[src/rtl/ahb_sram_pattern_master.sv]
// AHB-Lite master: writes SEED+k over NUM_WORDS words, reads them back and counts mismatches.
// Latency: start-to-done is 2*NUM_WORDS+3 cycles with zero wait states; each hready_out low cycle adds one.
// Backpressure: hready_out low holds address, control and write data; an ERROR response aborts the run.
module ahb_sram_pattern_master #(
    parameter logic [31:0] BASE_ADDR = 32'h0000_0000,
    parameter int unsigned NUM_WORDS = 8192,
    parameter logic [31:0] SEED      = 32'h0000_0000
) (
    input  logic        hclk,
    input  logic        hrst_n,
    input  logic        start,
    output logic        hsel,
    output logic [1:0]  htrans,
    output logic [2:0]  hsize,
    output logic [2:0]  hburst,
    output logic        hwrite,
    output logic [31:0] haddr,
    output logic [31:0] hwdata,
    output logic        hready,
    input  logic [31:0] hrdata,
    input  logic        hready_out,
    input  logic [1:0]  hresp,
    output logic        busy,
    output logic        done,
    output logic        pass,
    output logic [15:0] err_cnt,
    output logic [31:0] first_err_addr,
    output logic        bus_err
);
    typedef enum logic [2:0] {S_IDLE, S_WR, S_WR_TAIL, S_RD, S_RD_TAIL, S_DONE} state_t;

    localparam logic [1:0]  TR_IDLE   = 2'b00;
    localparam logic [1:0]  TR_NONSEQ = 2'b10;
    localparam logic [1:0]  TR_SEQ    = 2'b11;
    localparam logic [1:0]  RESP_ERR  = 2'b01;
    localparam logic [15:0] LAST_IDX  = 16'(NUM_WORDS - 1);

    state_t      state;
    logic [15:0] idx;
    logic        dp_vld;
    logic [31:0] dp_addr;
    logic [31:0] dp_exp;
    logic        resp_err;
    logic        in_rd;
    logic        mism;
    logic [15:0] err_cnt_nxt;

    assign hsize  = 3'b010;
    assign hburst = 3'b001;
    assign hready = 1'b1;

    // dp_* track the transfer whose data phase is in flight this cycle
    assign resp_err    = dp_vld && (hresp == RESP_ERR);
    assign in_rd       = (state == S_RD) || (state == S_RD_TAIL);
    assign mism        = in_rd && dp_vld && hready_out && (hrdata != dp_exp);
    assign err_cnt_nxt = (mism && (err_cnt != 16'hFFFF)) ? err_cnt + 16'd1 : err_cnt;

    always_ff @(posedge hclk or negedge hrst_n) begin
        if (!hrst_n) begin
            state          <= S_IDLE;
            hsel           <= 1'b0;
            htrans         <= TR_IDLE;
            hwrite         <= 1'b0;
            haddr          <= 32'h0;
            hwdata         <= 32'h0;
            busy           <= 1'b0;
            done           <= 1'b0;
            pass           <= 1'b0;
            err_cnt        <= 16'h0;
            first_err_addr <= 32'h0;
            bus_err        <= 1'b0;
            idx            <= 16'h0;
            dp_vld         <= 1'b0;
            dp_addr        <= 32'h0;
            dp_exp         <= 32'h0;
        end else if (resp_err) begin
            state   <= S_DONE;
            hsel    <= 1'b0;
            htrans  <= TR_IDLE;
            busy    <= 1'b0;
            done    <= 1'b1;
            pass    <= 1'b0;
            bus_err <= 1'b1;
            dp_vld  <= 1'b0;
        end else begin
            case (state)
                S_IDLE, S_DONE: begin
                    if (start) begin
                        state          <= S_WR;
                        done           <= 1'b0;
                        pass           <= 1'b0;
                        err_cnt        <= 16'h0;
                        first_err_addr <= 32'h0;
                        bus_err        <= 1'b0;
                        busy           <= 1'b1;
                        hsel           <= 1'b1;
                        htrans         <= TR_NONSEQ;
                        hwrite         <= 1'b1;
                        haddr          <= BASE_ADDR;
                        idx            <= 16'h0;
                        dp_vld         <= 1'b0;
                    end
                end
                S_WR: begin
                    if (hready_out) begin
                        dp_vld <= 1'b1;
                        hwdata <= SEED + {16'h0, idx};
                        if (idx == LAST_IDX) begin
                            htrans <= TR_IDLE;
                            state  <= S_WR_TAIL;
                        end else begin
                            idx    <= idx + 16'd1;
                            haddr  <= haddr + 32'd4;
                            htrans <= TR_SEQ;
                        end
                    end
                end
                S_WR_TAIL: begin
                    if (hready_out) begin
                        dp_vld <= 1'b0;
                        htrans <= TR_NONSEQ;
                        hwrite <= 1'b0;
                        haddr  <= BASE_ADDR;
                        idx    <= 16'h0;
                        state  <= S_RD;
                    end
                end
                S_RD: begin
                    if (hready_out) begin
                        err_cnt <= err_cnt_nxt;
                        if (mism && (err_cnt == 16'h0)) begin
                            first_err_addr <= dp_addr;
                        end
                        dp_vld  <= 1'b1;
                        dp_addr <= haddr;
                        dp_exp  <= SEED + {16'h0, idx};
                        if (idx == LAST_IDX) begin
                            htrans <= TR_IDLE;
                            state  <= S_RD_TAIL;
                        end else begin
                            idx    <= idx + 16'd1;
                            haddr  <= haddr + 32'd4;
                            htrans <= TR_SEQ;
                        end
                    end
                end
                S_RD_TAIL: begin
                    if (hready_out) begin
                        err_cnt <= err_cnt_nxt;
                        if (mism && (err_cnt == 16'h0)) begin
                            first_err_addr <= dp_addr;
                        end
                        dp_vld <= 1'b0;
                        hsel   <= 1'b0;
                        busy   <= 1'b0;
                        done   <= 1'b1;
                        pass   <= (err_cnt_nxt == 16'h0) && !bus_err;
                        state  <= S_DONE;
                    end
                end
                default: state <= S_IDLE;
            endcase
        end
    end
endmodule
[config.mk]
export PLATFORM = asap7
export DESIGN_NAME = ahb_sram_pattern_master
export DESIGN_NICKNAME = d
export VERILOG_FILES = /design/src/rtl/ahb_sram_pattern_master.sv
export SDC_FILE = /design/constraint.sdc
export NUM_CORES = 1
export LEC_CHECK = 0
export BUFFER_PORTS_ARGS = -buffer_cell BUFx2_ASAP7_75t_R
export CORE_MARGIN = 1
export CORE_UTILIZATION = 35
export CORNER = TC
export DETAILED_ROUTE_END_ITERATION = 10
export PLACE_DENSITY_LB_ADDON = 0.15
export SLEW_MARGIN = 5
export SYNTH_ARGS = -nofsm -noshare
export SYNTH_HDL_FRONTEND = slang
export SYNTH_SLANG_ARGS = --single-unit
[constraint.sdc]
# times in ps, capacitances in fF
create_clock -name hclk -period 860 [get_ports hclk]
set_input_delay 172 -clock hclk [delete_from_list [all_inputs] [get_ports hclk]]
set_output_delay 172 -clock hclk [all_outputs]
set_load 0.5 [all_outputs]
## Word-level counts from Yosys, hierarchy flattened

Cells that the tools add are included.

| cells by class | value |
|---|---|
| add/subtract/negate cells | 3 |
| equality and inequality tests | 24 |
| multiplexer cells | 47 |
| bitwise gates (word level) | 1 |
| reduce and logical (&&, ||, !) cells | 35 |

Operators with widths:

| operator | number |
|---|---|
| two-way mux 32 bit | 6 |
| two-way mux 16 bit | 6 |
| case mux 32 bit (3 select lines) | 1 |
| case mux 32 bit (2 select lines) | 1 |
| case mux 16 bit (3 select lines) | 1 |
| adder 16 x 1 -> 16 bit (second input constant) | 2 |
| adder 32 x 3 -> 32 bit (second input constant) | 1 |
| zero test 16 bit | 2 |
| != test 32 x 16 -> 1 bit | 1 |
| case mux 16 bit (2 select lines) | 1 |
| two-way mux 3 bit | 8 |
| != test 3 bit (second input constant) | 6 |
| == test 16 x 13 -> 1 bit (second input constant) | 1 |
| != test 16 bit (second input constant) | 1 |
| AND reduction 4 bit | 4 |
| case mux 3 bit (5 select lines) | 1 |
| two-way mux 1 bit | 11 |
| two-way mux 2 bit | 5 |
| AND reduction 3 bit | 3 |
| case mux 1 bit (2 select lines) | 4 |
| nonzero test 2 bit | 4 |
| nonzero test 4 bit | 2 |
| OR reduction 2 bit | 4 |
| logical AND 1 bit | 7 |
| 19 further kinds | 27 |

| word-level totals | value |
|---|---|
| flip-flop bits (word level) | 171 |
| input port bits | 38 |
| output and inout port bits | 127 |

## Logic depth before layout (Yosys ltp)

Gate-level depths: netlist of run 1.

| logic depth | value |
|---|---|
| depth after elaboration | 12 |
| mapped depth | 11 |
| depth with buffers taken out | 8 |

## Least setup slack after synthesis of run 1

Ideal clock, no wire load.

| timing path | value |
|---|---|
| path type | in2reg |
| from | input hrdata[15] |
| to | register pass |
| library setup time | 19.0 ps |
| data arrival time | 443.2 ps |
| data required time | 841.0 ps |
| path slack | 397.8 ps |
| cell stages on the path | 9 |
| buffers on the path | 1 |
| cells stage by stage | XOR2x2 AND4x1 AND3x1 AO21x1 BUFx2 OA21x2 OA22x2 AND5x1 AO31x2 |

| on the way | value |
|---|---|
| word-level cells in the longest chain between the ends | 9 |

RTL lines:

| item | RTL line | text |
|---|---|---|
| start, declared | 20 | `input logic [31:0] hrdata,` |
| != test 32 x 16 -> 1 bit | 55 | `assign mism = in_rd && dp_vld && hready_out && (hrdata != dp_exp);` |
| logical AND 1 bit | 55 |  |
| logical AND 1 bit | 56 | `assign err_cnt_nxt = (mism && (err_cnt != 16'hFFFF)) ? err_cnt + 16'd1 : err_cnt;` |
| two-way mux 16 bit | 56 |  |
| zero test 16 bit | 157 | `pass <= (err_cnt_nxt == 16'h0) && !bus_err;` |
| logical AND 1 bit | 157 |  |
| two-way mux 1 bit | 148 | `if (hready_out) begin` |
| case mux 1 bit (2 select lines) | 86 | `case (state)` |
| two-way mux 1 bit | 76 | `end else if (resp_err) begin` |
| end signal, assigned | 157 |  |
| end, declared | 25 | `output logic pass,` |

Every way passes these cells. The select of a mux whose other input is x is not followed.
A chain may end at the register's enable or synchronous reset.

## Worst setup path after layout of run 1

| timing path | value |
|---|---|
| from | register idx[0] |
| to | register haddr[31] |

| on the way | value |
|---|---|
| word-level cells in the longest chain between the ends | 3 |

RTL lines:

| item | RTL line | text |
|---|---|---|
| start, declared | 39 | `logic [15:0] idx;` |
| start signal, assigned | 112 | `idx <= idx + 16'd1;` |
| start signal, assigned | 141 | `idx <= idx + 16'd1;` |
| == test 16 x 13 -> 1 bit | 108, 137 |  |
| != test 2 bit (no source line) | - |  |
| AND reduction 6 bit (no source line) | - |  |
| end signal, assigned | 113 | `haddr <= haddr + 32'd4;` |
| end signal, assigned | 142 | `haddr <= haddr + 32'd4;` |
| end, declared | 17 | `output logic [31:0] haddr,` |

Every way passes these cells.

==> results of run 1 <==
-- how the worst max path moves through the flow --
| stage | start | to | slack, ps | cells past startpoint |
|---|---|---|---|---|
| 2_1_floorplan | hrdata[15] | pass$_DFFE_PN0P_ | 398 | 9 |
| 3_3_place_gp | hresp[0] | haddr[23]$_DFFE_PN0P_ | 302 | 8 |
| 3_5_place_dp | hresp[0] | haddr[23]$_DFFE_PN0P_ | 298 | 8 |
| 4_1_cts | idx[0]$_DFFE_PN0P_ | haddr[31]$_DFFE_PN0P_ | 332 | 8 |
| 5_1_grt | idx[0]$_DFFE_PN0P_ | haddr[31]$_DFFE_PN0P_ | 314 | 8 |
| 6_report | idx[0]$_DFFE_PN0P_ | haddr[31]$_DFFE_PN0P_ | 332 | 8 |
-- registers in the layout, summed over array words and instances, names as in the netlist, 2 cells and up --
name / count
first_err_addr: 30
err_cnt: 16
state: 3
dp_addr: 30
htrans: 2
haddr: 30
hwdata: 16
idx: 16
dp_exp: 16
-- stage by stage --
stage / area (µm²) / setup slack (ps)
after floorplan: 140 / 398
after global placement: 148 / 302
after detailed placement: 148 / 298
after CTS: 154 / 332
after global routing: 154 / 314
final: 154 / 332
-- critical path: cells and delay by family, from the launching register on --
family	cells	cell delay, ps
AO/OA/AOI/OAI	1	37
flip-flops	1	92
AND/OR/NAND/NOR	6	339
XOR/XNOR	1	25
-- area by class of cell --
cell class,count,share of cell area
tap,142,0.0269
clock buffer,18,0.0232
multi-input combinational,571,0.373
tie,192,0.0546
inverter,116,0.0330
timing repair buffer,142,0.0709
clock inverter,14,0.0120
sequential,165,0.406
-- cells in the final DEF, fill, tap and decap left out, types with 6 or more instances in the layout --
master,instances
AO32x1,14
OR4x1,17
OR5x1,7
DFFASRHQNx1,165
OR3x1,68
OA21x2,87
OAI21x1,69
NOR2x1,20
AND2x2,13
BUFx2,136
AO21x1,65
AOI21x1,18
NAND2x1,85
AND3x1,28
OR2x2,22
XNOR2x2,6
AND4x1,18
TIEHIx1,168
XOR2x2,17
INVx1,116
TIELOx1,24
BUFx10,18
-- logic make-up (layout without fill, tap and decap cells) --
family                 count (synthesis)  count (layout)  synth area share
AND/OR/NAND/NOR                      284             284             0.197
AO/OA/AOI/OAI                        263             263             0.212
buffers and inverters                199             290            0.0848
flip-flops                           165             165             0.477
XOR/XNOR                              24              24            0.0294
other                                  2             192          0.000667
-- power by group --
group | total (mW) | switching, mW | internal (mW)
registers | 0.413 | 0.0855 | 0.328
clock network | 0.196 | 0.0998 | 0.0960
logic | 0.479 | 0.247 | 0.232
-- metal layers --
layer	up-vias	part of all wire	global-route usage
M1	3464	-	-
M2	5352	0.43	0.200
M3	477	0.46	0.147
M4	137	0.070	0.0237
M5	0	0.037	0.0216
M6	0	0	0
M7	-	0	0
==> out/results.ini, run 1 <==
[outcome]
outcome = finished, final reports clean

[sta]
finalHoldViolCount = 0
rsz0062_at_grt = false
tns_ps = 0
hold_slack_ps = 56.0
tightest_slew_ps = 226
slew_headroom = 0.293
fin_worst_skew_ps = 7.12
finalCriticalPeriod_ps = 528
setup_viol = 0
fin_crit_sh = 0.614
fmax_mhz = 1890
slew_violations = 0

[setup_path]
crit_chain = OR4x1 -> OR5x1 -> OR3x1 -> OA21x2 -> NAND2x2 -> OR4x1 -> XNOR2x1 -> AND2x4
ff2ff_path_depth = 8
r2r-end = haddr[31]$_DFFE_PN0P_
endpoint_kind = register
worstPathMaxFanout = 43
crit_type = reg -> reg
r2r_start = idx[0]$_DFFE_PN0P_
reg2reg_slack_ps = 332
critPathLaunchType = register
slowest_stage = DFFASRHQNx1
cpMostUsedCell = OR4x1
worst-endpoint-arrival_ps = 596
required_ps = 927
cp_slowest_stage_delay_ps = 92

[clocking]
clockBufferDepth = 2
cts_sinks = 165
clk_pin_slew_ps = 17
cts_resized = 0
cts_tree = done
ctsHtreeMaxLevel = 4
clock_latency_ps = 89
root_buffer = BUFx4
cts_hold_buf = 0
post-cts-setup-buffers = 0
cts_inserted_buffers = 17

[worst_hold_path]
hp-class = reg -> reg
holdPathStages = 1
holdPathEnd = first_err_addr[24]$_DFFE_PN0P_
hold_path.startpoint = first_err_addr[24]$_DFFE_PN0P_

[floorplan]
fp-row-count = 71
start_util = 0.354
fp.dieW_um = 21.4
coreArea_um2 = 371
fp.dieArea_um2 = 456
io_pins = 165
die_h_um = 21.4

[routing]
routed_wl_um = 3010
m2_length_um = 1290
drtAntennaViolNets = 0
drc = 0
drtIter0Drc = 165
wl_m4_um = 211
wl_m3_um = 1400
vias = 9430
dr.pass1.iters = 4
viasPerCell = 6.93
routedWlPerCell_um = 2.21

[power]
power_leakage_nw = 107
peakVddDrop_v = 0.00240
powerDensity_nw_per_um2 = 7070
power_mw = 1.09

[cells_and_area]
multi_input_area_um2 = 57.4
utilization = 0.415
drive_gt1_frac = 0.268
nFillCells = 2002
diodes = 0
syn_to_final_growth_pct = 17.3
final-seq-area_um2 = 62.5
fin_cells = 1360
fin_nets = 1243

[placed_design]
place_inst = 1327
place.gp.congestion = 0.557
port_buffers = 137
dp_hpwl_um = 2110

[grt]
grt_pass1_vias = 8474
grt_max_degree = 166
grt_pass1_wl_um = 4630
grt_overflow = 0
track_usage = 0.0796

[synthesis]
syn_inst = 937
netlist_top_cells_count = 165 x DFFASRHQNx1, 116 x INVx1, 87 x OA21x2, 85 x NAND2x1, 83 x BUFx2
synth_seq_cells = 165
synth-main-ff-cell = DFFASRHQNx1
avgSynthCellArea_um2 = 0.140
yosysSeqAreaShare = 0.477
yosysWarnings = 1
synth_cell_types = 31
synth_top_cell_by_area = DFFASRHQNx1
netlist.area_leader.share = 0.477
synth_area_leaders = DFFASRHQNx1 48%, OA21x2 6.8%, OAI21x1 6.1%, NAND2x1 5.7%, BUFx2 4.6%
async_reset_ff_frac = 1.00
synth_area_um2 = 131
synth.most_common_cell = DFFASRHQNx1

[job]
cap_violations = 0

Note: power is estimated with default switching activity, not from simulation.
==> run 2: changes to the inputs <==
==> constraint.sdc (replaced) <==
# times in ps, capacitances in fF
create_clock -name hclk -period 445 [get_ports hclk]
set_input_delay 89 -clock hclk [delete_from_list [all_inputs] [get_ports hclk]]
set_output_delay 89 -clock hclk [all_outputs]
set_load 0.5 [all_outputs]
==> run 2 against run 1 <==
Hold slack got worse by 35 ps. Global-route usage rose by 0.15 points. Via count rose by 1.1%. Maximum frequency up 23%. Register-to-register slack lost 320 ps. Design area up 2.1%. Die area did not move. Combinational power grew 110%. Cell count rose by 3.3%. Clock-buffer cell count rose by 2.
==> out/results.ini, run 2 (synthesized netlist as in run 1, its figures left out) <==
[outcome]
outcome = finished, final reports clean  ; unchanged

[setup_path]
crit_chain = OR4x1 -> OR5x1 -> OR3x1 -> OR5x1 -> OR3x1 -> OR4x1 -> XNOR2x1 -> AND2x4  ; was OR4x1 -> OR5x1 -> OR3x1 -> OA21x2 -> NAND2x2 -> OR4x1 -> XNOR2x1 -> AND2x4
ff2ff_path_depth = 8  ; unchanged
cp_num_buf_inv = 0  ; unchanged
critPathLaunchType = register  ; unchanged
worstSetupStartpoint = haddr[3]$_DFFE_PN0P_  ; was idx[0]$_DFFE_PN0P_
endpoint_kind = register  ; unchanged
reg2reg_slack_ps = 15  ; was 332 ps
r2r-end = haddr[31]$_DFFE_PN0P_  ; unchanged
cp_slowest_stage_delay_ps = 70  ; was 92 ps
cp.depth = 8  ; unchanged
crit_end = haddr[31]$_DFFE_PN0P_  ; unchanged
r2r_start = haddr[3]$_DFFE_PN0P_  ; was idx[0]$_DFFE_PN0P_
path_delay_family = simple AND/OR/NAND/NOR gates  ; unchanged
worst-endpoint-arrival_ps = 496  ; was 596 ps
slowest_stage = DFFASRHQNx1  ; unchanged
worstPathMaxFanout = 5  ; was 43
required_ps = 511  ; was 927 ps
crit_type = reg -> reg  ; unchanged

[sta]
finalHoldViolCount = 0  ; unchanged
setup_viol = 0  ; unchanged
fin_worst_skew_ps = 6.50  ; was 7.12 ps
slew_violations = 0  ; unchanged
fin_crit_sh = 0.967  ; was 0.614
fmax_mhz = 2320  ; was 1890 MHz
slew_headroom = 0.493  ; was 0.293
tightest_slew_ps = 162  ; was 226 ps
postLayoutSetupSlackWorst_ps = 14.7  ; was 332 ps
tns_ps = 0  ; unchanged
finalCriticalPeriod_ps = 430  ; was 528 ps
rsz0062_at_grt = false  ; unchanged

[cells_and_area]
layout_common_cells = 168 x TIEHIx1, 165 x DFFASRHQNx1, 137 x BUFx2  ; was 168 x TIEHIx1, 165 x DFFASRHQNx1, 136 x BUFx2
drive_gt1_frac = 0.294  ; was 0.268
diodes = 0  ; unchanged
syn_to_final_growth_pct = 19.8  ; was 17.3%
fin_nets = 1289  ; was 1243
utilization = 0.424  ; was 0.415
final_common_cell = TIEHIx1  ; unchanged
top_regs = dp_addr x30, first_err_addr x30, haddr x30  ; unchanged
fin_cells = 1405  ; was 1360

[power]
power_frac_comb = 0.469  ; was 0.440
pwr-share-seq = 0.361  ; was 0.380
clkPwrFrac = 0.170  ; was 0.180
peakVddDrop_v = 0.00387  ; was 0.00240 V
p_sw_frac = 0.386  ; was 0.397
power_mw = 2.13  ; was 1.09 mW
power_leakage_nw = 114  ; was 107 nW
powerDensity_nw_per_um2 = 13600  ; was 7070 nW/µm²
p_int_mw = 1.31  ; was 656 µW
switchingPower_uw = 824  ; was 432 µW

[clocking]
clk_pin_slew_ps = 18  ; was 17 ps
post-cts-setup-buffers = 0  ; unchanged
cts_resized = 0  ; unchanged
root_buffer = BUFx4  ; unchanged
cts_tree = done  ; unchanged
cts_inserted_buffers = 17  ; unchanged
cts_hold_buf = 0  ; unchanged
clockBufferDepth = 2  ; unchanged
clock_latency_ps = 87  ; was 89 ps
ctsHtreeMaxLevel = 4  ; unchanged
cts_sinks = 165  ; unchanged

[job]
cap_violations = 0  ; unchanged

[floorplan]
coreArea_um2 = 371  ; unchanged
io_pins = 165  ; unchanged
fp.dieW_um = 21.4  ; unchanged
die_h_um = 21.4  ; unchanged
fp.dieArea_um2 = 456  ; unchanged
fp-row-count = 71  ; unchanged
start_util = 0.354  ; unchanged

[routing]
vias = 9531  ; was 9430
wl_m3_um = 1410  ; was 1400 µm
wl_m4_um = 201  ; was 211 µm
drtIter0Drc = 188  ; was 165
drc = 0  ; unchanged
viasPerCell = 6.78  ; was 6.93
routedWlPerCell_um = 2.17  ; was 2.21 µm
drtAntennaViolNets = 0  ; unchanged
m2_length_um = 1330  ; was 1290 µm
dr.pass1.iters = 4  ; unchanged
routed_wl_um = 3050  ; was 3010 µm

[grt]
grt_pass1_vias = 8701  ; was 8474
track_usage = 0.0811  ; was 0.0796
grt_max_degree = 64  ; was 166
grt_overflow = 0  ; unchanged
grt_pass1_wl_um = 4730  ; was 4630 µm

[placed_design]
place_ws_ps = 15.6  ; was 298 ps
place_inst = 1374  ; was 1327
port_buffers = 137  ; unchanged
place.gp.congestion = 0.545  ; was 0.557
dp_hpwl_um = 2280  ; was 2110 µm

[worst_hold_path]
hp-class = in -> async  ; was reg -> reg

## run 2: power by group through the flow
stage	clock (mW)	combinational [mW]	sequential (mW)
after floorplan	0	0.795	0.755
after global placement	0	1.00	0.782
after detailed placement	0	1.01	0.781
after CTS	0.370	1.01	0.772
after global routing	0.384	1.06	0.783
final	0.363	1.00	0.770
## run 2: worst min path at each step
stage | end | depth (start not counted)
final | haddr[22]$_DFFE_PN0P_ | 1
after global routing | haddr[22]$_DFFE_PN0P_ | 1
after CTS | haddr[22]$_DFFE_PN0P_ | 1
after detailed placement | first_err_addr[16]$_DFFE_PN0P_ | 1
after global placement | first_err_addr[16]$_DFFE_PN0P_ | 1
after floorplan | first_err_addr[10]$_DFFE_PN0P_ | 1
## run 2: metrics by stage
stage	hold slack, ps	cell area, µm²
finish	21.0	157
global route	16.8	157
CTS	22.1	157
detailed placement	56.9	152
global placement	56.4	152
floorplan	54.8	140
## run 2: worst register-to-register path, stage delays in order, from the launching register on
cell and delay (ps):
DFFASRHQNx1 70, OR4x1 55, OR5x1 57, OR3x1 37, OR5x1 60, OR3x1 44
OR4x1 49, XNOR2x1 16, AND2x4 21
## run 2: layout make-up
type / count / area [µm²]
Inverter: 116 / 5.07
Tie cell: 192 / 8.40
Tap cell: 142 / 4.14
Fill cell: 2009 / 213
Sequential cell: 165 / 62.5
Timing Repair Buffer: 188 / 14.8
Clock buffer: 20 / 3.82
Multi-Input combinational cell: 571 / 57.4
Clock inverter: 11 / 0.933
## run 2: metal layers
metal | track usage | share of wire | up-vias
M6 | 0 | 0 | 0
M4 | 0.0237 | 0.066 | 128
M7 | 0 | 0 | -
M5 | 0.0224 | 0.036 | 0
M1 | - | - | 3555
M3 | 0.150 | 0.46 | 450
M2 | 0.203 | 0.44 | 5398
==> run 3: changes to the inputs <==
--- a/config.mk
+++ b/config.mk
@@ -6,7 +6,7 @@
 export NUM_CORES = 1
 export LEC_CHECK = 0
 export BUFFER_PORTS_ARGS = -buffer_cell BUFx2_ASAP7_75t_R
-export CORE_MARGIN = 1
+export CORE_ASPECT_RATIO = 0.75
 export CORE_UTILIZATION = 35
 export CORNER = TC
 export DETAILED_ROUTE_END_ITERATION = 10
@@ -15,3 +15,4 @@
 export SYNTH_ARGS = -nofsm -noshare
 export SYNTH_HDL_FRONTEND = slang
 export SYNTH_SLANG_ARGS = --single-unit
+export TNS_END_PERCENT = 100
==> run 3 against run 2 <==
Via count is 1.3% higher. Routed wire length rose by 0.95%. Sequential power is 0.6% lower. Critical path type unchanged. Critical path depth stayed put. Maximum frequency rose by 1.4%. Total power is 6.1% higher. Critical endpoint unchanged. Utilization grew 0.83 points.
==> out/results.ini, run 3 (synthesized netlist as in run 1, its figures left out) <==
[clocking]
clock_latency_ps = 81  ; was 87 ps
cts_resized = 0  ; unchanged
root_buffer = BUFx8  ; was BUFx4
ctsHtreeMaxLevel = 4  ; unchanged
cts_tree = done  ; unchanged
cts_inserted_buffers = 17  ; unchanged
post-cts-setup-buffers = 0  ; unchanged
clockBufferDepth = 2  ; unchanged
cts_sinks = 165  ; unchanged
clk_pin_slew_ps = 15  ; was 18 ps
cts_hold_buf = 0  ; unchanged

[placed_design]
place.gp.congestion = 0.562  ; was 0.545
port_buffers = 137  ; unchanged
dp_hpwl_um = 2240  ; was 2280 µm
place_inst = 1353  ; was 1374
placed_area_um2 = 152  ; about the same

[routing]
routedWlPerCell_um = 2.22  ; was 2.17 µm
vias = 9656  ; was 9531
m2_length_um = 1370  ; was 1330 µm
drtIter0Drc = 240  ; was 188
drtAntennaViolNets = 0  ; unchanged
wl_m4_um = 235  ; was 201 µm
wl_m3_um = 1330  ; was 1410 µm
dr.pass1.iters = 4  ; unchanged
viasPerCell = 6.97  ; was 6.78
drc = 0  ; unchanged
routed_wl_um = 3080  ; was 3050 µm

[power]
powerDensity_nw_per_um2 = 14300  ; was 13600 nW/µm²
power_leakage_nw = 118  ; was 114 nW
peakVddDrop_v = 0.00531  ; was 0.00387 V
power_mw = 2.26  ; was 2.13 mW

[grt]
use_m2 = 0.213  ; was 0.203
grt_max_degree = 82  ; was 64
track_usage = 0.0824  ; was 0.0811
grt_overflow = 0  ; unchanged
grt_use_m3 = 0.145  ; was 0.150
grt_pass1_wl_um = 4750  ; was 4730 µm
use_m4 = 0.0262  ; was 0.0237
grt_pass1_vias = 8806  ; was 8701
busiest_layer = M2  ; unchanged

[setup_path]
worst-endpoint-arrival_ps = 483  ; was 496 ps
required_ps = 503  ; was 511 ps
worstPathMaxFanout = 5  ; unchanged
ff2ff_path_depth = 8  ; unchanged
endpoint_kind = register  ; unchanged
reg2reg_slack_ps = 21  ; was 15 ps
critPathLaunchType = register  ; unchanged
crit_type = reg -> reg  ; unchanged

[sta]
fin_worst_skew_ps = 7.84  ; was 6.50 ps
setup_viol = 0  ; unchanged
rsz0062_at_grt = false  ; unchanged
hold_slack_ps = 22.5  ; was 21.0 ps
finalCriticalPeriod_ps = 424  ; was 430 ps
slew_headroom = 0.425  ; was 0.493
tightest_slew_ps = 184  ; was 162 ps
fmax_mhz = 2360  ; was 2320 MHz
fin_crit_sh = 0.953  ; was 0.967
finalHoldViolCount = 0  ; unchanged
slew_violations = 0  ; unchanged
tns_ps = 0  ; unchanged

[worst_hold_path]
hp-class = in -> async  ; unchanged

[cells_and_area]
drive_gt1_frac = 0.294  ; unchanged
fin_cells = 1385  ; was 1405
top_regs = dp_addr x30, first_err_addr x30, haddr x30  ; unchanged
diodes = 0  ; unchanged
final_common_cell = TIEHIx1  ; unchanged
syn_to_final_growth_pct = 21.0  ; was 19.8%
final_area_um2 = 159  ; was 157 µm²
fin_nets = 1288  ; was 1289
layout_common_cells = 168 x TIEHIx1, 165 x DFFASRHQNx1, 136 x BUFx2  ; was 168 x TIEHIx1, 165 x DFFASRHQNx1, 137 x BUFx2

[floorplan]
start_util = 0.357  ; was 0.354
coreArea_um2 = 367  ; was 371 µm²
io_pins = 165  ; unchanged
fp.dieArea_um2 = 457  ; was 456 µm²
die_h_um = 18.8  ; was 21.4 µm
fp.dieW_um = 24.4  ; was 21.4 µm
fp-row-count = 61  ; was 71

[job]
cap_violations = 0  ; unchanged

[outcome]
outcome = finished, final reports clean  ; unchanged

## run 3: report_power, final
group          leakage, nW  switching (mW)  total, mW  internal [mW]
Combinational         80.4           0.519       1.01          0.489
Clock                 10.4           0.205      0.491          0.286
Sequential            27.6           0.129      0.765          0.635
Total                  118           0.854       2.26           1.41
## run 3: cell type report
type                    instances  area, µm²
clock inverters                13       1.21
flip-flops and latches        165       62.5
fillers                      1942        209
multi-input cells             571       57.4
inverters                     116       5.07
clock buffers                  19       5.69
tie cells                     192       8.40
repair buffers                187       14.9
well taps                     122       3.56
## run 3: per-stage QoR
| step | utilization | setup WS (ps) |
|---|---|---|
| global route | 0.432 | 11.4 |
| CTS | 0.432 | 22.9 |
| floorplan | - | 19.1 |
| finish | 0.432 | 20.8 |
| global placement | 0.414 | 34.2 |
| detailed placement | 0.414 | 27.2 |
## run 3: worst paths after layout
kind	end	startpoint
setup / recovery	haddr[31]$_DFFE_PN0P_	haddr[3]$_DFFE_PN0P_
hold / removal	err_cnt[6]$_DFFE_PN0P_	hrst_n
setup reg to reg	haddr[31]$_DFFE_PN0P_	haddr[3]$_DFFE_PN0P_
hold reg to reg	first_err_addr[10]$_DFFE_PN0P_	first_err_addr[10]$_DFFE_PN0P_
max in group asynchronous	hwdata[11]$_DFFE_PN0P_	hrst_n
min in group hclk	first_err_addr[10]$_DFFE_PN0P_	first_err_addr[10]$_DFFE_PN0P_
## run 3: per-layer routing
metal / part of all wire / vias up
M1: - / 3554
M2: 0.45 / 5473
M3: 0.43 / 496
M4: 0.076 / 131
M5: 0.045 / 2
M6: 0 / 0
M7: 0 / -
## run 3: worst max-delay path, cell delays in order (launching register included)
cell	delay, ps
DFFASRHQNx1	69
OR4x1	55
OR5x1	56
OR3x1	34
OR5x1	60
OR3x1	44
OR4x1	49
XNOR2x1	17
AND2x4	21
